### src/rtl/ctrl_pkg.sv
// Shared definitions for the multicycle RISC-V control FSM (mc_controller).
// Holds the FSM state enum, the ALU decode class, the ALU op codes, the
// opcode constants and the mux-select / immediate-format encodings.
package ctrl_pkg;

  typedef enum logic [3:0] {
    S_FETCH, S_DECODE, S_MEMADR, S_MEMRD, S_MEMWB, S_MEMWR, S_EXECR, S_EXECI,
    S_ALUWB, S_BRANCH, S_JAL, S_JALR1, S_JALR2, S_LUI, S_TRAP
  } state_t;

  // Which ALU decode table applies in the current state.
  typedef enum logic [1:0] {CLS_ADD, CLS_R, CLS_I, CLS_BR} alu_cls_t;

  localparam logic [2:0] ALU_ADD  = 3'b000;
  localparam logic [2:0] ALU_SUB  = 3'b001;
  localparam logic [2:0] ALU_AND  = 3'b010;
  localparam logic [2:0] ALU_OR   = 3'b011;
  localparam logic [2:0] ALU_SLT  = 3'b100;
  localparam logic [2:0] ALU_SLTU = 3'b101;

  localparam logic [6:0] OP_LOAD  = 7'b0000011;
  localparam logic [6:0] OP_STORE = 7'b0100011;
  localparam logic [6:0] OP_R     = 7'b0110011;
  localparam logic [6:0] OP_I     = 7'b0010011;
  localparam logic [6:0] OP_BR    = 7'b1100011;
  localparam logic [6:0] OP_JAL   = 7'b1101111;
  localparam logic [6:0] OP_JALR  = 7'b1100111;
  localparam logic [6:0] OP_LUI   = 7'b0110111;

  localparam logic [1:0] SRCA_PC    = 2'b00;
  localparam logic [1:0] SRCA_OLDPC = 2'b01;
  localparam logic [1:0] SRCA_RS1   = 2'b10;
  localparam logic [1:0] SRCA_ZERO  = 2'b11;

  localparam logic [1:0] SRCB_RS2  = 2'b00;
  localparam logic [1:0] SRCB_IMM  = 2'b01;
  localparam logic [1:0] SRCB_FOUR = 2'b10;

  localparam logic [2:0] IMM_I = 3'b000;
  localparam logic [2:0] IMM_S = 3'b001;
  localparam logic [2:0] IMM_B = 3'b010;
  localparam logic [2:0] IMM_J = 3'b011;
  localparam logic [2:0] IMM_U = 3'b100;

  localparam logic [1:0] RES_ALUOUT = 2'b00;
  localparam logic [1:0] RES_MEM    = 2'b01;
  localparam logic [1:0] RES_ALU    = 2'b10;

  localparam logic ADR_PC     = 1'b0;
  localparam logic ADR_ALUOUT = 1'b1;

endpackage

### src/rtl/mc_controller_if.sv
// Control bundle between the multicycle FSM and the datapath.
// master: the controller (consumes instruction fields, Zero, mem_ready;
//         drives ALU op, mux selects, write enables and sticky flags).
// slave:  the datapath side.
interface mc_controller_if;
  logic [6:0] opcode;
  logic [2:0] funct3;
  logic       funct7b5;
  logic       zero;
  logic       mem_ready;
  logic [2:0] alu_op;
  logic [1:0] alu_src_a;
  logic [1:0] alu_src_b;
  logic [2:0] imm_src;
  logic [1:0] result_src;
  logic       adr_src;
  logic       pc_write;
  logic       ir_write;
  logic       reg_write;
  logic       mem_write;
  logic       illegal_o;
  logic       timeout_o;

  modport master (
    input  opcode, funct3, funct7b5, zero, mem_ready,
    output alu_op, alu_src_a, alu_src_b, imm_src, result_src, adr_src,
           pc_write, ir_write, reg_write, mem_write, illegal_o, timeout_o
  );

  modport slave (
    output opcode, funct3, funct7b5, zero, mem_ready,
    input  alu_op, alu_src_a, alu_src_b, imm_src, result_src, adr_src,
           pc_write, ir_write, reg_write, mem_write, illegal_o, timeout_o
  );
endinterface

### src/rtl/alu_dec.sv
// Combinational ALU decoder.
// Ports: i_cls (decode table), i_funct3, i_funct7b5 in;
//        o_alu_op, o_take_on_nz (branch taken when Zero=0), o_illegal out.
module alu_dec
  import ctrl_pkg::*;
(
  input  alu_cls_t   i_cls,
  input  logic [2:0] i_funct3,
  input  logic       i_funct7b5,
  output logic [2:0] o_alu_op,
  output logic       o_take_on_nz,
  output logic       o_illegal
);

  // NOTE: every output gets a default before the case so no path leaves a
  // value unassigned, which would otherwise infer a latch.
  always_comb begin
    o_alu_op     = ALU_ADD;
    o_take_on_nz = 1'b0;
    o_illegal    = 1'b0;
    case (i_cls)
      CLS_R, CLS_I: begin
        case (i_funct3)
          // funct7b5 selects sub only for register-register ops.
          3'b000:  o_alu_op = (i_cls == CLS_R && i_funct7b5) ? ALU_SUB : ALU_ADD;
          3'b111:  o_alu_op = ALU_AND;
          3'b110:  o_alu_op = ALU_OR;
          3'b010:  o_alu_op = ALU_SLT;
          3'b011:  o_alu_op = ALU_SLTU;
          default: o_illegal = 1'b1;
        endcase
      end
      CLS_BR: begin
        case (i_funct3)
          3'b000:  o_alu_op = ALU_SUB;
          3'b001:  begin o_alu_op = ALU_SUB;  o_take_on_nz = 1'b1; end
          3'b100:  begin o_alu_op = ALU_SLT;  o_take_on_nz = 1'b1; end
          3'b101:  o_alu_op = ALU_SLT;
          3'b110:  begin o_alu_op = ALU_SLTU; o_take_on_nz = 1'b1; end
          3'b111:  o_alu_op = ALU_SLTU;
          default: o_illegal = 1'b1;
        endcase
      end
      default: ;
    endcase
  end

endmodule

### src/rtl/mc_controller.sv
// Multicycle RISC-V control FSM sitting upstream of the 32-bit ALU.
// Sequences FETCH/DECODE/EXECUTE/MEM/WB and drives ALU op, operand selects,
// immediate format, result/address selects and all datapath write enables.
// Ports: clk, rst_n (async active-low); bus (mc_controller_if.master).
// Parameters: RESET_STATE (state entered on reset), MEM_WAIT_MAX (0 = wait
//   forever; N>0 = N consecutive stalled cycles in one wait raise timeout_o).
// Macro ILLEGAL_TRAP_EN: defined -> illegal encodings park the FSM in S_TRAP
//   until reset; undefined -> they retire as a NOP back to S_FETCH.
module mc_controller
  import ctrl_pkg::*;
#(
  parameter state_t      RESET_STATE  = S_FETCH,
  parameter int unsigned MEM_WAIT_MAX = 0
) (
  input  logic           clk,
  input  logic           rst_n,
  mc_controller_if.master bus
);

`ifdef ILLEGAL_TRAP_EN
  localparam state_t ILL_NEXT = S_TRAP;
`else
  localparam state_t ILL_NEXT = S_FETCH;
`endif

  state_t      r_state, w_state_next;
  logic        r_illegal, r_timeout;
  logic [31:0] r_wait_cnt;
  alu_cls_t    w_cls;
  logic [2:0]  w_dec_op;
  logic        w_dec_nz, w_dec_ill;
  logic        w_ill_det, w_waiting;
  logic        w_pcw, w_irw, w_rw, w_mw;

  always_comb begin
    case (r_state)
      S_EXECR:  w_cls = CLS_R;
      S_EXECI:  w_cls = CLS_I;
      S_BRANCH: w_cls = CLS_BR;
      default:  w_cls = CLS_ADD;
    endcase
  end

  alu_dec u_alu_dec (
    .i_cls        (w_cls),
    .i_funct3     (bus.funct3),
    .i_funct7b5   (bus.funct7b5),
    .o_alu_op     (w_dec_op),
    .o_take_on_nz (w_dec_nz),
    .o_illegal    (w_dec_ill)
  );

  always_comb begin
    w_state_next   = r_state;
    w_ill_det      = 1'b0;
    w_waiting      = 1'b0;
    w_pcw          = 1'b0;
    w_irw          = 1'b0;
    w_rw           = 1'b0;
    w_mw           = 1'b0;
    bus.alu_src_a  = SRCA_PC;
    bus.alu_src_b  = SRCB_FOUR;
    bus.imm_src    = IMM_I;
    bus.result_src = RES_ALU;
    bus.adr_src    = ADR_PC;
    case (r_state)
      S_FETCH: begin
        w_waiting = 1'b1;
        if (bus.mem_ready) begin
          w_irw        = 1'b1;
          w_pcw        = 1'b1;
          w_state_next = S_DECODE;
        end
      end
      S_DECODE: begin
        bus.alu_src_a = SRCA_OLDPC;
        bus.alu_src_b = SRCB_IMM;
        bus.imm_src   = IMM_B;
        case (bus.opcode)
          OP_LOAD, OP_STORE: w_state_next = S_MEMADR;
          OP_R:              w_state_next = S_EXECR;
          OP_I:              w_state_next = S_EXECI;
          OP_BR:             w_state_next = S_BRANCH;
          OP_JAL:            w_state_next = S_JAL;
          OP_JALR:           w_state_next = S_JALR1;
          OP_LUI:            w_state_next = S_LUI;
          default: begin
            w_ill_det    = 1'b1;
            w_state_next = ILL_NEXT;
          end
        endcase
      end
      S_MEMADR: begin
        bus.alu_src_a = SRCA_RS1;
        bus.alu_src_b = SRCB_IMM;
        bus.imm_src   = (bus.opcode == OP_STORE) ? IMM_S : IMM_I;
        if (bus.funct3 != 3'b010) begin
          w_ill_det    = 1'b1;
          w_state_next = ILL_NEXT;
        end else begin
          w_state_next = (bus.opcode == OP_STORE) ? S_MEMWR : S_MEMRD;
        end
      end
      S_MEMRD: begin
        bus.adr_src = ADR_ALUOUT;
        w_waiting   = 1'b1;
        if (bus.mem_ready) w_state_next = S_MEMWB;
      end
      S_MEMWB: begin
        bus.result_src = RES_MEM;
        w_rw           = 1'b1;
        w_state_next   = S_FETCH;
      end
      S_MEMWR: begin
        // The write is held until the memory accepts it, then we leave, so
        // exactly one write is accepted.
        bus.adr_src = ADR_ALUOUT;
        w_mw        = 1'b1;
        w_waiting   = 1'b1;
        if (bus.mem_ready) w_state_next = S_FETCH;
      end
      S_EXECR, S_EXECI: begin
        bus.alu_src_a = SRCA_RS1;
        bus.alu_src_b = (r_state == S_EXECR) ? SRCB_RS2 : SRCB_IMM;
        bus.imm_src   = IMM_I;
        w_ill_det     = w_dec_ill;
        w_state_next  = w_dec_ill ? ILL_NEXT : S_ALUWB;
      end
      S_ALUWB: begin
        bus.result_src = RES_ALUOUT;
        w_rw           = 1'b1;
        w_state_next   = S_FETCH;
      end
      S_BRANCH: begin
        bus.alu_src_a  = SRCA_RS1;
        bus.alu_src_b  = SRCB_RS2;
        bus.result_src = RES_ALUOUT;
        w_ill_det      = w_dec_ill;
        w_pcw          = !w_dec_ill && (bus.zero ^ w_dec_nz);
        w_state_next   = w_dec_ill ? ILL_NEXT : S_FETCH;
      end
      S_JAL, S_JALR2: begin
        bus.alu_src_a  = SRCA_OLDPC;
        bus.imm_src    = IMM_J;
        bus.result_src = RES_ALUOUT;
        w_pcw          = 1'b1;
        w_state_next   = S_ALUWB;
      end
      S_JALR1: begin
        bus.alu_src_a = SRCA_RS1;
        bus.alu_src_b = SRCB_IMM;
        if (bus.funct3 != 3'b000) begin
          w_ill_det    = 1'b1;
          w_state_next = ILL_NEXT;
        end else begin
          w_state_next = S_JALR2;
        end
      end
      S_LUI: begin
        bus.alu_src_a = SRCA_ZERO;
        bus.alu_src_b = SRCB_IMM;
        bus.imm_src   = IMM_U;
        w_state_next  = S_ALUWB;
      end
      // With the trap enabled ILL_NEXT is S_TRAP itself, so the FSM parks here.
      S_TRAP:  w_state_next = ILL_NEXT;
      default: w_state_next = S_FETCH;
    endcase
  end

  // Enables are gated by rst_n so nothing writes while reset is asserted,
  // even though S_FETCH would otherwise react to mem_ready.
  assign bus.alu_op    = w_dec_op;
  assign bus.pc_write  = w_pcw & rst_n;
  assign bus.ir_write  = w_irw & rst_n;
  assign bus.reg_write = w_rw & rst_n;
  assign bus.mem_write = w_mw & rst_n;
  assign bus.illegal_o = r_illegal;
  assign bus.timeout_o = r_timeout;

  // NOTE: sequential state uses non-blocking assignments so every register
  // samples pre-edge values regardless of statement order.
  always_ff @(posedge clk or negedge rst_n) begin
    if (!rst_n) begin
      r_state    <= RESET_STATE;
      r_illegal  <= 1'b0;
      r_timeout  <= 1'b0;
      r_wait_cnt <= '0;
    end else begin
      r_state <= w_state_next;
      if (w_ill_det) r_illegal <= 1'b1;
      if (w_state_next != r_state) begin
        r_wait_cnt <= '0;
      end else if (w_waiting && !bus.mem_ready && r_wait_cnt != '1) begin
        r_wait_cnt <= r_wait_cnt + 32'd1;
      end
      // Flag the stalled cycle that brings the count up to the limit.
      if (MEM_WAIT_MAX != 0 && w_waiting && !bus.mem_ready &&
          (r_wait_cnt + 32'd1) >= MEM_WAIT_MAX) begin
        r_timeout <= 1'b1;
      end
    end
  end

endmodule

### src/flat_wrapper.sv
// flat-port wrapper written by rule: the top's interface ports become plain ports
module mc_controller_flat import ctrl_pkg::*;
#(
  parameter state_t      RESET_STATE  = S_FETCH,
  parameter int unsigned MEM_WAIT_MAX = 0
)
  (clk, rst_n, bus_opcode, bus_funct3, bus_funct7b5, bus_zero, bus_mem_ready, bus_alu_op, bus_alu_src_a, bus_alu_src_b, bus_imm_src, bus_result_src, bus_adr_src, bus_pc_write, bus_ir_write, bus_reg_write, bus_mem_write, bus_illegal_o, bus_timeout_o);
  mc_controller_if bus_i ();
  input  logic clk;
  input  logic rst_n;
  input wire logic [$bits(bus_i.opcode)-1:0] bus_opcode;
  input wire logic [$bits(bus_i.funct3)-1:0] bus_funct3;
  input wire logic [$bits(bus_i.funct7b5)-1:0] bus_funct7b5;
  input wire logic [$bits(bus_i.zero)-1:0] bus_zero;
  input wire logic [$bits(bus_i.mem_ready)-1:0] bus_mem_ready;
  output wire logic [$bits(bus_i.alu_op)-1:0] bus_alu_op;
  output wire logic [$bits(bus_i.alu_src_a)-1:0] bus_alu_src_a;
  output wire logic [$bits(bus_i.alu_src_b)-1:0] bus_alu_src_b;
  output wire logic [$bits(bus_i.imm_src)-1:0] bus_imm_src;
  output wire logic [$bits(bus_i.result_src)-1:0] bus_result_src;
  output wire logic [$bits(bus_i.adr_src)-1:0] bus_adr_src;
  output wire logic [$bits(bus_i.pc_write)-1:0] bus_pc_write;
  output wire logic [$bits(bus_i.ir_write)-1:0] bus_ir_write;
  output wire logic [$bits(bus_i.reg_write)-1:0] bus_reg_write;
  output wire logic [$bits(bus_i.mem_write)-1:0] bus_mem_write;
  output wire logic [$bits(bus_i.illegal_o)-1:0] bus_illegal_o;
  output wire logic [$bits(bus_i.timeout_o)-1:0] bus_timeout_o;
  assign bus_i.opcode = bus_opcode;
  assign bus_i.funct3 = bus_funct3;
  assign bus_i.funct7b5 = bus_funct7b5;
  assign bus_i.zero = bus_zero;
  assign bus_i.mem_ready = bus_mem_ready;
  assign bus_alu_op = bus_i.alu_op;
  assign bus_alu_src_a = bus_i.alu_src_a;
  assign bus_alu_src_b = bus_i.alu_src_b;
  assign bus_imm_src = bus_i.imm_src;
  assign bus_result_src = bus_i.result_src;
  assign bus_adr_src = bus_i.adr_src;
  assign bus_pc_write = bus_i.pc_write;
  assign bus_ir_write = bus_i.ir_write;
  assign bus_reg_write = bus_i.reg_write;
  assign bus_mem_write = bus_i.mem_write;
  assign bus_illegal_o = bus_i.illegal_o;
  assign bus_timeout_o = bus_i.timeout_o;
  mc_controller #(.RESET_STATE(RESET_STATE), .MEM_WAIT_MAX(MEM_WAIT_MAX)) u_core (.clk(clk), .rst_n(rst_n), .bus(bus_i));
endmodule
### config.mk
export PLATFORM = ihp-sg13g2
export DESIGN_NAME = mc_controller_flat
export DESIGN_NICKNAME = d
export VERILOG_FILES = /design/src/rtl/ctrl_pkg.sv /design/src/rtl/mc_controller_if.sv /design/src/rtl/alu_dec.sv /design/src/rtl/mc_controller.sv /design/src/flat_wrapper.sv
export SDC_FILE = /design/constraint.sdc
export NUM_CORES = 1
export LEC_CHECK = 0
export BUFFER_PORTS_ARGS = -buffer_cell sg13g2_buf_2
export CAP_MARGIN = 20
export CORE_AREA = 20 20 83 86
export DETAILED_ROUTE_END_ITERATION = 10
export DIE_AREA = 0 0 103 106
export GPL_TIMING_DRIVEN = 0
export PLACE_DENSITY = 0.68
export SLEW_MARGIN = 40
export SYNTH_ARGS = -nofsm -noshare
export SYNTH_HDL_FRONTEND = slang
export SYNTH_HIERARCHICAL = 1
export SYNTH_SLANG_ARGS = --single-unit
### constraint.sdc
create_clock -name clk -period 1.55 [get_ports clk]
set_clock_uncertainty 0.05 [all_clocks]
set_input_delay 0.31 -clock clk [delete_from_list [all_inputs] [get_ports clk]]
set_output_delay 0.31 -clock clk [all_outputs]
set_load 0.05 [all_outputs]
==> impl_table.tex, run 1 <==
\begin{tabular}{lr}
\hline
Metric & Value \\
\hline
\multicolumn{2}{l}{\textbf{Hold path}} \\
Type of the most critical hold path & reg2reg \\
\multicolumn{2}{l}{\textbf{Global route}} \\
Largest net degree at the start of global routing & 9 \\
GRT overflow & 0 \\
Initial antenna violation count & 0 \\
Tot GR Track Use & 6.69\% \\
First-pass GRT wire length & 8.32 mm \\
Number of global-route vias before repair & around 1400 \\
\multicolumn{2}{l}{\textbf{Synthesis}} \\
FF+latch count, synth & 5 \\
Synth top area share & 15.2\% \\
Synth unique cells & 30 \\
Largest area contributor in the synthesized netlist & sg13g2\_dfrbpq\_1 \\
Fraction of the yosys area taken by sequential cells & 15.2\% \\
Nets in the synthesized netlist & around 170 \\
Synthesized netlist cell count & 150 \\
Synth area leaders & sg13g2\_dfrbpq\_1 (15\%), sg13g2\_o21ai\_1 (10\%), sg13g2\_a21oi\_1 (9.0\%), sg13g2\_nand2b\_1 (7.3\%), sg13g2\_nand2\_1 (6.8\%) \\
Mapped cell area & 1610 um\^{}2 \\
Synth Warn \# & 5 \\
Top cell types by occurrence after synthesis & sg13g2\_o21ai\_1 (18), sg13g2\_a21oi\_1 (16), sg13g2\_nand2\_1 (15), sg13g2\_nor2\_1 (15), sg13g2\_nand2b\_1 (13) \\
Cell with the most instances after synthesis & sg13g2\_o21ai\_1 \\
Most used DFF post-synth & sg13g2\_dfrbpq\_1 \\
Mean instance size in the synthesized netlist & 10.7 um\^{}2 \\
\multicolumn{2}{l}{\textbf{Final layout}} \\
Cell area after layout & 2530 um\^{}2 \\
Signed area change from the synthesized netlist to the final layout & 57.6\% \\
Share of post-route cells with drive strength above 1 & between 30\% and 40\% \\
\# diodes & 0 \\
Layout Nets & 249 \\
\multicolumn{2}{l}{\textbf{Worst setup path}} \\
Max FO, Critical Path & 4 \\
Worst path required time & 1.19 ns \\
Arrival time worst endpoint & 1.43 ns \\
Nature of the critical path startpoint & flip-flop \\
Critical path capture point type & output pin \\
CP Class & reg2out \\
\multicolumn{2}{l}{\textbf{Status}} \\
Violations in the final reports & negative setup slack \\
Outcome & finished, violations left \\
\multicolumn{2}{l}{\textbf{Clock tree}} \\
Number of clock sinks & 5 \\
Clock-pin slew on the worst setup and hold paths & 0.04 ns \\
H-tree depth & 1 \\
Number of CTS-inserted buffers & 3 \\
Maximum clock path buffer count & 2 \\
Root buffer cell & sg13g2\_buf\_2 \\
TritonCTS clock tree & built \\
Count of hold buffers inserted by post-cts repair & 0 \\
Skew-Pair Late Insertion Delay & 0.14 ns \\
\multicolumn{2}{l}{\textbf{Route}} \\
DRC marker count from the first detailed-route iteration & 112 \\
Initial DRT Pass Iterations & 4 \\
Avg Vias per Cell & 5.90 \\
Total via count in the routed design & between 1000 and 1500 \\
Final routed DRC violation total & 0 \\
Post-route ant nets & 0 \\
Wire length per cell & 22.1 um \\
Total Routed Length & 5.15 mm \\
\multicolumn{2}{l}{\textbf{Timing}} \\
Number of max-fanout violations in the final report & 0 \\
Peak clock frequency supported by timing & 0.560 GHz \\
Final total negative setup slack & -0.509 ns \\
Number of failing hold endpoints at the final stage & 0 \\
Final Max Slew Viols & 0 \\
Count of endpoints failing setup in the final report & 5 \\
Post-layout worst setup margin & -0.236 ns \\
Tightest hold margin & 0.282 ns \\
Actual slew at the worst max-slew pin & 0.203 ns \\
Unrepaired setup endpoints after global routing & yes \\
Final worst path period need & 1.79 ns \\
Post-route fraction of the period consumed by the critical path & 115\% \\
Slew margin rel. & 91.9\% \\
\multicolumn{2}{l}{\textbf{Place}} \\
HPWL after detailed placement & 3.36 mm \\
Routability congestion estimate & 0.529 \\
Port Buf Inserts & 32 \\
Cell area reported after detailed placement & 1980 um\^{}2 \\
\multicolumn{2}{l}{\textbf{Die}} \\
Number of well taps & 0 \\
Die Height & around 110 um \\
Placement Rows & 16 \\
Area enclosed by the die boundary & between 10000 and 15000 um\^{}2 \\
Core Box Area & about 3800 um\^{}2 \\
Top Ports & 34 \\
Effective utilization at floorplan & 42.6\% \\
Die width & 103 um \\
\multicolumn{2}{l}{\textbf{Power and ir drop}} \\
Total Power & 1.30 mW \\
Max IR drop VDD & about 3.8 mV \\
Power per Cell Area & 514 nW/um\^{}2 \\
Reported leakage power & 97.9 nW \\
\multicolumn{2}{l}{\textbf{Run}} \\
Max Cap Viol & 0 \\
\hline
\end{tabular}
placed cells by master (no fill, tap or decap), drive strengths merged, types with 8 or more instances in the layout:
cell type,instances
buf,88
o21ai,18
nor2,16
a21oi,16
nand2,15
nand2b,13
nor3,10
inv,9
nand3,8
nor2b,8
per-layer routing:
layer | up-vias | track usage (%) | wire length (um)
Metal4 | 0 | 0.230 | 481
Metal2 | 599 | 19.7 | 2770
Metal3 | 93 | 8.59 | 1900
Metal5 | - | 0 | 0
Metal1 | 683 | - | -
what timing repair did:
action                     CTS  global route
pin swaps                    9            10
gates resized for setup     41            23
setup endpoints to repair   15            15
setup buffers               52             8
hold endpoints to repair     0             0
final timing paths:
| path | depth (start not counted) | from | slack (ns) | end |
|---|---|---|---|---|
| min in group asynchronous | 1 | rst_n | 0.36 | u_core/r_state[1] |
| worst min register to register | 1 | u_core/bus.illegal_o | 0.28 | u_core/bus.illegal_o |
| worst max register to register | 12 | u_core/r_state[1] | 0.04 | u_core/r_state[3] |
| max in group asynchronous | 1 | rst_n | 1.07 | u_core/r_state[0] |
| worst min-delay path | 1 | u_core/bus.illegal_o | 0.28 | u_core/bus.illegal_o |
| worst max-delay path | 12 | u_core/r_state[1] | -0.24 | bus_pc_write |
through the flow:
step | std cells | util (%) | setup slack, ns
floorplan | 150 | - | -0.0863
global placement | 182 | 51.0 | -0.357
detailed placement | 190 | 52.5 | -0.638
CTS | 233 | 67.6 | -0.225
global route | 233 | 67.1 | -0.322
finish | 233 | 67.1 | -0.236
where the power goes:
part / internal [mW] / switching [mW]
clock network: 0.0399 / 0.0332
registers: 0.219 / 0.0314
logic: 0.398 / 0.580
total: 0.657 / 0.644
sequential cells by signal, summed over array words and instances (netlist names):
signal,cells
u_core/bus.illegal_o,1
u_core/r_state,4
layout make-up:
class	count	area, um^2
inverters	8	65.3
multi-input cells	130	1280
clock buffers	3	27.2
flip-flops and latches	5	252
fillers	198	1240
plain buffers	4	83.5
clock inverters	1	5.44
tie cells	1	7.26
repair buffers	81	807
critical path: stages, from the launching register on:
cell	delay, ns
sg13g2_dfrbpq_2	0.22
sg13g2_buf_2	0.10
sg13g2_nor2b_2	0.08
sg13g2_nand2b_1	0.09
sg13g2_o21ai_1	0.05
sg13g2_buf_2	0.11
sg13g2_xnor2_1	0.09
sg13g2_or3_1	0.17
sg13g2_o21ai_1	0.06
sg13g2_nor3_1	0.06
sg13g2_o21ai_1	0.11
sg13g2_inv_2	0.05
sg13g2_buf_8	0.09
kinds of logic after synthesis:
kind of cell | after synthesis | share of synthesized area, %
buffers and inverters | 14 | 8.35
multiplexers | 1 | 1.13
other | 1 | 0.451
AO/OA/AOI/OAI | 39 | 23.1
XOR/XNOR | 6 | 5.42
flip-flops | 5 | 15.2
AND/OR/NAND/NOR | 84 | 46.3
No activity file was read; power rests on OpenSTA's default activity.
==> run 2: changes to the inputs <==
BUFFER_PORTS_ARGS = -buffer_cell sg13g2_buf_1   (was -buffer_cell sg13g2_buf_2)
==> impl_table.tex, run 2 (synthesized netlist as in run 1, its figures left out) <==
\begin{tabular}{lr}
\hline
Metric & Value \\
\hline
\multicolumn{2}{l}{\textbf{Die}} \\
Area enclosed by the die boundary & 10900 um\^{}2 (unchanged) \\
Die width & 103 um (unchanged) \\
Placement Rows & 16 (unchanged) \\
Core Box Area & 3770 um\^{}2 (unchanged) \\
Number of well taps & 0 (unchanged) \\
Effective utilization at floorplan & 42.6\% (unchanged) \\
Die Height & 106 um (unchanged) \\
Top Ports & 34 (unchanged) \\
\multicolumn{2}{l}{\textbf{Worst setup path}} \\
Library cell appearing most often on the critical path & sg13g2\_o21ai\_1 \\
CP Class & reg2out \\
Nature of the critical path startpoint & flip-flop \\
Worst reg2reg path startpoint & u\_core/r\_state[2] \\
Arrival time worst endpoint & 1.48 ns (+0.05 ns) \\
Buffers \& Inverters on Critical Path & 4 (unchanged) \\
Series of cell instances along the critical path & buf\_8 > buf\_2 > nand2b\_2 > o21ai\_1 > xnor2\_1 > or3\_1 > o21ai\_1 > nor3\_2 > o21ai\_1 > inv\_2 > buf\_8 \\
Slowest cell on the critical path & sg13g2\_dfrbpq\_2 \\
Critical path capture point type & output pin \\
Worst reg2reg path endpoint & u\_core/r\_state[3] \\
Worst path required time & 1.19 ns (about the same) \\
Max FO, Critical Path & 5 (+1) \\
Category of cells accounting for the largest share of critical-path delay & compound AO/OA/AOI/OAI gates \\
Worst reg-to-reg setup slack & -0.02 ns (-0.06 ns) \\
Depth of the worst register-to-register path & 11 (-1) \\
Delay of the slowest cell on the worst path & 0.20 ns (-0.02 ns) \\
\multicolumn{2}{l}{\textbf{Clock tree}} \\
Maximum clock path buffer count & 2 (unchanged) \\
Number of CTS-inserted buffers & 3 (unchanged) \\
TritonCTS clock tree & built \\
Root buffer cell & sg13g2\_buf\_2 \\
Number of clock sinks & 5 (unchanged) \\
H-tree depth & 1 (unchanged) \\
Clock-pin slew on the worst setup and hold paths & 0.04 ns (about the same) \\
Count of hold buffers inserted by post-cts repair & 0 (unchanged) \\
Skew-Pair Late Insertion Delay & 0.14 ns (about the same) \\
\multicolumn{2}{l}{\textbf{Power and ir drop}} \\
Power per Cell Area & 529 nW/um\^{}2 (+2.9\%) \\
Max IR drop VDD & 10.4 mV (+180\%) \\
Reported leakage power & 94.8 nW (-3.2\%) \\
Total Power & 1.37 mW (+4.9\%) \\
\multicolumn{2}{l}{\textbf{Status}} \\
Violations in the final reports & negative setup slack \\
Outcome & finished, violations left \\
\multicolumn{2}{l}{\textbf{Global route}} \\
Largest net degree at the start of global routing & 9 (unchanged) \\
Initial antenna violation count & 0 (unchanged) \\
First-pass GRT wire length & 8.41 mm (+1.0\%) \\
GRT overflow & 0 (unchanged) \\
Tot GR Track Use & 6.81\% (+0.12 points) \\
Number of global-route vias before repair & 1354 (-0.15\%) \\
\multicolumn{2}{l}{\textbf{Final layout}} \\
Signed area change from the synthesized netlist to the final layout & 60.6\% \\
Register ranked first by flip-flop count & u\_core/r\_state \\
Commonest non-fill, non-tap cell in the layout & sg13g2\_buf\_1 \\
Share of post-route cells with drive strength above 1 & 25.1\% (-5.4 points) \\
\# diodes & 0 (unchanged) \\
Max reg flops & 4 (unchanged) \\
Layout Nets & 255 (+2.4\%) \\
Commonest cells after routing, fill and taps aside & sg13g2\_buf\_1 (58), sg13g2\_o21ai\_1 (18), sg13g2\_buf\_2 (17) \\
Non-filler instance count after layout & 239 (+2.6\%) \\
Utilization of the core after routing & 68.4\% (+1.3 points) \\
\multicolumn{2}{l}{\textbf{Timing}} \\
Peak clock frequency supported by timing & 0.544 GHz (-2.8\%) \\
Number of failing hold endpoints at the final stage & 0 (unchanged) \\
Slew margin rel. & 90.2\% (-1.7 points) \\
Count of endpoints failing setup in the final report & 7 (+2) \\
Final worst path period need & 1.84 ns (+0.0510 ns) \\
Tightest hold margin & 0.272 ns (-0.00939 ns) \\
Final Max Slew Viols & 0 (unchanged) \\
Actual slew at the worst max-slew pin & 0.246 ns (+0.0434 ns) \\
Post-layout worst setup margin & -0.287 ns (-0.0510 ns) \\
Number of max-fanout violations in the final report & 0 (unchanged) \\
Unrepaired setup endpoints after global routing & yes \\
Post-route fraction of the period consumed by the critical path & 119\% (+3.3 points) \\
\multicolumn{2}{l}{\textbf{Route}} \\
Wire length per cell & 24.1 um (+9.0\%) \\
DRC marker count from the first detailed-route iteration & 139 (+24\%) \\
Initial DRT Pass Iterations & 4 (unchanged) \\
Final routed DRC violation total & 0 (unchanged) \\
Total Routed Length & 5.76 mm (+12\%) \\
Routed length on Metal2 & 2.92 mm (+5.5\%) \\
Top metal layer carrying routed signals & Metal5 \\
Avg Vias per Cell & 6.13 (+3.9\%) \\
Post-route ant nets & 0 (unchanged) \\
Total length of routed Metal4 wires & 867 um (+80\%) \\
Total via count in the routed design & 1465 (+6.5\%) \\
Routed Metal3 length & 1.95 mm (+2.6\%) \\
\multicolumn{2}{l}{\textbf{Hold path}} \\
Type of the most critical hold path & reg2reg \\
Critical hold path startpoint & u\_core/bus.illegal\_o \\
Worst Hold Path EP & u\_core/bus.illegal\_o \\
Number of cells on the worst hold path & 1 (unchanged) \\
\multicolumn{2}{l}{\textbf{Place}} \\
Cell total after placement & 190 (unchanged) \\
HPWL after detailed placement & 3.25 mm (-3.1\%) \\
Port Buf Inserts & 32 (unchanged) \\
Routability congestion estimate & 0.528 (-0.25\%) \\
\multicolumn{2}{l}{\textbf{Run}} \\
Max Cap Viol & 0 (unchanged) \\
\hline
\end{tabular}
## run 2: cell count changes in the layout (fill, tap and decap cells not counted), moves of 3 or more
cell	delta
sg13g2_buf_1	+17
sg13g2_buf_2	-15
sg13g2_a21oi_1	+4
sg13g2_a21oi_2	-4
sg13g2_buf_4	+4
sg13g2_nor3_1	-3
sg13g2_nor3_2	+3
## run 2: how the worst max path moves through the flow
stage | start | endpoint | depth (start not counted)
5_1_grt | u_core/r_state[3] | bus_pc_write | 11
3_5_place_dp | u_core/r_state[1] | bus_pc_write | 13
4_1_cts | u_core/r_state[3] | bus_pc_write | 12
2_1_floorplan | u_core/r_state[2] | bus_pc_write | 10
3_3_place_gp | u_core/r_state[3] | bus_pc_write | 10
6_report | u_core/r_state[2] | bus_pc_write | 11
## run 2: final cells by class
type | instances | area [um^2]
Inverter | 8 | 59.9
Multi-Input combinational cell | 130 | 1300
Buffer | 4 | 61.7
Tie cell | 1 | 7.26
Clock inverter | 1 | 5.44
Sequential cell | 5 | 250
Fill cell | 197 | 1190
Timing Repair Buffer | 87 | 875
Clock buffer | 3 | 27.2
## run 2: per-layer routing
layer	track usage, %	vias to the layer above
Metal1	-	695
Metal2	19.8	642
Metal3	8.13	126
Metal4	1.33	2
Metal5	0	-
## run 2: what timing repair did
action                     4_1_cts  5_1_grt
pin swaps                       10       21
setup buffers                   52       13
resized for setup               53       28
setup endpoints to repair       15       15
## run 2: power by group
part           switching (mW)  internal (mW)  total (mW)
clock network          0.0315         0.0398      0.0714
registers              0.0232          0.217       0.240
logic                   0.617          0.438        1.05
total                   0.671          0.694        1.37
## run 2: per-stage QoR
| stage | worst slack (ns) | TNS [ns] | area, um^2 |
|---|---|---|---|
| 5_1_grt | -0.365 | -1.89 | 2580 |
| 3_3_place_gp | -0.420 | -0.937 | 1870 |
| 6_report | -0.287 | -1.22 | 2580 |
| 4_1_cts | -0.294 | -1.82 | 2530 |
| 2_1_floorplan | -0.0863 | -0.154 | 1630 |
| 3_5_place_dp | -0.718 | -2.93 | 1930 |
==> run 3: changes to the inputs <==
PLACE_DENSITY = 0.65   (was 0.68)
clock period = 1.95 ns   (was 1.55 ns; I/O delays follow)
==> impl_table.tex, run 3 (synthesized netlist as in run 1, its figures left out) <==
\begin{tabular}{lr}
\hline
Metric & Value \\
\hline
\multicolumn{2}{l}{\textbf{Place}} \\
Routability congestion estimate & 0.505 (-4.4\%) \\
Cell area reported after detailed placement & 1900 um\^{}2 (-1.4\%) \\
HPWL after detailed placement & 3.54 mm (+8.6\%) \\
Port Buf Inserts & 32 (unchanged) \\
\multicolumn{2}{l}{\textbf{Die}} \\
Number of well taps & 0 (unchanged) \\
Effective utilization at floorplan & 42.6\% (unchanged) \\
Core Box Area & 3770 um\^{}2 (unchanged) \\
Top Ports & 34 (unchanged) \\
Placement Rows & 16 (unchanged) \\
Area enclosed by the die boundary & 10900 um\^{}2 (unchanged) \\
Die Height & 106 um (unchanged) \\
Die width & 103 um (unchanged) \\
\multicolumn{2}{l}{\textbf{Worst setup path}} \\
Delay of the slowest cell on the worst path & 0.20 ns (about the same) \\
Nature of the critical path startpoint & flip-flop \\
Slowest cell on the critical path & sg13g2\_dfrbpq\_2 \\
Critical path capture point type & output pin \\
CP Class & reg2out \\
Worst reg2reg path startpoint & u\_core/r\_state[3] \\
Series of cell instances along the critical path & buf\_1 > nand2b\_2 > buf\_1 > buf\_1 > buf\_1 > buf\_1 > buf\_1 > buf\_1 > a221oi\_1 > o21ai\_1 > inv\_1 > buf\_8 \\
Source of the critical timing path & u\_core/r\_state[3] \\
Arrival time worst endpoint & 1.51 ns (+0.03 ns) \\
Max FO, Critical Path & 6 (+1) \\
Worst path required time & 1.51 ns (+0.32 ns) \\
Worst reg-to-reg setup slack & 0.43 ns (+0.45 ns) \\
Library cell appearing most often on the critical path & sg13g2\_buf\_1 \\
\multicolumn{2}{l}{\textbf{Route}} \\
Total length of routed Metal4 wires & 484 um (-44\%) \\
Total Routed Length & 4.99 mm (-13\%) \\
Total via count in the routed design & 1274 (-13\%) \\
Routed Metal3 length & 1.73 mm (-11\%) \\
DRC marker count from the first detailed-route iteration & 115 (-17\%) \\
Post-route ant nets & 0 (unchanged) \\
Final routed DRC violation total & 0 (unchanged) \\
Wire length per cell & 22.7 um (-5.9\%) \\
Avg Vias per Cell & 5.79 (-5.5\%) \\
Initial DRT Pass Iterations & 4 (unchanged) \\
Routed length on Metal2 & 2.77 mm (-5.0\%) \\
\multicolumn{2}{l}{\textbf{Clock tree}} \\
H-tree depth & 1 (unchanged) \\
Clock-pin slew on the worst setup and hold paths & 0.04 ns (about the same) \\
TritonCTS clock tree & built \\
Number of CTS-inserted buffers & 3 (unchanged) \\
Number of clock sinks & 5 (unchanged) \\
Root buffer cell & sg13g2\_buf\_2 \\
Maximum clock path buffer count & 2 (unchanged) \\
Skew-Pair Late Insertion Delay & 0.15 ns (about the same) \\
Count of hold buffers inserted by post-cts repair & 0 (unchanged) \\
\multicolumn{2}{l}{\textbf{Final layout}} \\
Commonest non-fill, non-tap cell in the layout & sg13g2\_buf\_1 \\
Max reg flops & 4 (unchanged) \\
\# diodes & 0 (unchanged) \\
Fill cell instance count of the final layout & 218 (+11\%) \\
Commonest cells after routing, fill and taps aside & sg13g2\_buf\_1 (60), sg13g2\_o21ai\_1 (18), sg13g2\_a21oi\_1 (15) \\
Signed area change from the synthesized netlist to the final layout & 45.6\% \\
Layout Nets & 236 (-7.5\%) \\
Share of post-route cells with drive strength above 1 & 14.5\% (-11 points) \\
Cell area after layout & 2340 um\^{}2 (-9.3\%) \\
Utilization of the core after routing & 62.0\% (-6.4 points) \\
Register ranked first by flip-flop count & u\_core/r\_state \\
\multicolumn{2}{l}{\textbf{Power and ir drop}} \\
Total Power & 0.950 mW (-30\%) \\
Reported leakage power & 105 nW (+10\%) \\
Power per Cell Area & 406 nW/um\^{}2 (-23\%) \\
Max IR drop VDD & 4.03 mV (-61\%) \\
\multicolumn{2}{l}{\textbf{Timing}} \\
Post-route fraction of the period consumed by the critical path & 99.8\% \\
Count of endpoints failing setup in the final report & 0 (-7) \\
Number of max-fanout violations in the final report & 0 (unchanged) \\
Slew margin rel. & 89.8\% (-0.36 points) \\
Unrepaired setup endpoints after global routing & yes \\
Final worst path period need & 1.95 ns \\
Peak clock frequency supported by timing & 0.514 GHz \\
Actual slew at the worst max-slew pin & 0.255 ns (+0.00901 ns) \\
Final total negative setup slack & 0 ns (+1.22 ns) \\
Tightest hold margin & 0.275 ns (+0.00276 ns) \\
Number of failing hold endpoints at the final stage & 0 (unchanged) \\
Final Max Slew Viols & 0 (unchanged) \\
\multicolumn{2}{l}{\textbf{Global route}} \\
Tot GR Track Use & 5.92\% (-0.89 points) \\
Initial antenna violation count & 0 (unchanged) \\
Largest net degree at the start of global routing & 9 (unchanged) \\
Number of global-route vias before repair & 1153 (-15\%) \\
First-pass GRT wire length & 7.28 mm (-13\%) \\
GRT overflow & 0 (unchanged) \\
\multicolumn{2}{l}{\textbf{Run}} \\
Max Cap Viol & 0 (unchanged) \\
\multicolumn{2}{l}{\textbf{Status}} \\
Outcome & completed \\
\multicolumn{2}{l}{\textbf{Hold path}} \\
Critical hold path startpoint & u\_core/bus.illegal\_o \\
Type of the most critical hold path & reg2reg \\
\hline
\end{tabular}
[run 3: changes by cell type in the layout (fill, tap and decap cells not counted), moves of 2 or more]
cell            previous run  this run
sg13g2_nor3_2              5         2
sg13g2_nor2b_1             5         7
sg13g2_buf_8               9         5
sg13g2_nor2b_2             3         1
sg13g2_buf_4               9         1
sg13g2_buf_16              1         3
sg13g2_buf_1              58        60
sg13g2_buf_2              17         6
sg13g2_nor3_1              5         8
[run 3: final cells by class]
type | instances | area [um^2] | share of cell area [%]
tie | 1 | 7.26 | 0.310
clock buffer | 3 | 27.2 | 1.16
sequential | 5 | 250 | 10.7
timing repair buffer | 68 | 648 | 27.7
multi-input combinational | 130 | 1260 | 53.8
clock inverter | 1 | 5.44 | 0.233
inverter | 8 | 59.9 | 2.56
buffer | 4 | 83.5 | 3.57
[run 3: repair_timing]
item | CTS | global route
setup buffers | 15 | 13
resized for setup | 31 | 13
pin swaps | 8 | 6
endpoints found under the setup margin | 7 | 6
[run 3: worst paths after layout]
path | end | cells past startpoint
setup / recovery | bus_pc_write | 12
hold / removal | u_core/bus.illegal_o | 1
setup reg to reg | u_core/bus.illegal_o | 11
hold reg to reg | u_core/bus.illegal_o | 1
max in group asynchronous | u_core/bus.illegal_o | 1
min in group asynchronous | u_core/r_state[3] | 1
[run 3: stage by stage]
step,setup slack (ns),instances
finish,0.00468,220
global route,-0.126,220
CTS,0.00521,208
detailed placement,-0.593,190
global placement,-0.263,182
floorplan,0.0631,150
[run 3: metal layers]
| layer | up-vias | GRT usage, % | share of wire (%) |
|---|---|---|---|
| Metal1 | 657 | - | - |
| Metal2 | 546 | 18.0 | 56 |
| Metal3 | 71 | 7.11 | 35 |
| Metal4 | 0 | 0.322 | 9.7 |
| Metal5 | - | 0 | 0 |
[run 3: where the power goes]
part	total, mW	internal (mW)	switching (mW)
clock	0.0604	0.0317	0.0286
combinational	0.700	0.268	0.432
sequential	0.190	0.172	0.0177
[run 3: critical path: cells and delay by family (launching register included)]
kind            cells  cell delay (ns)
compound gates      2             0.29
buf+inv             9             0.77
simple gates        1             0.09
flops               1             0.20
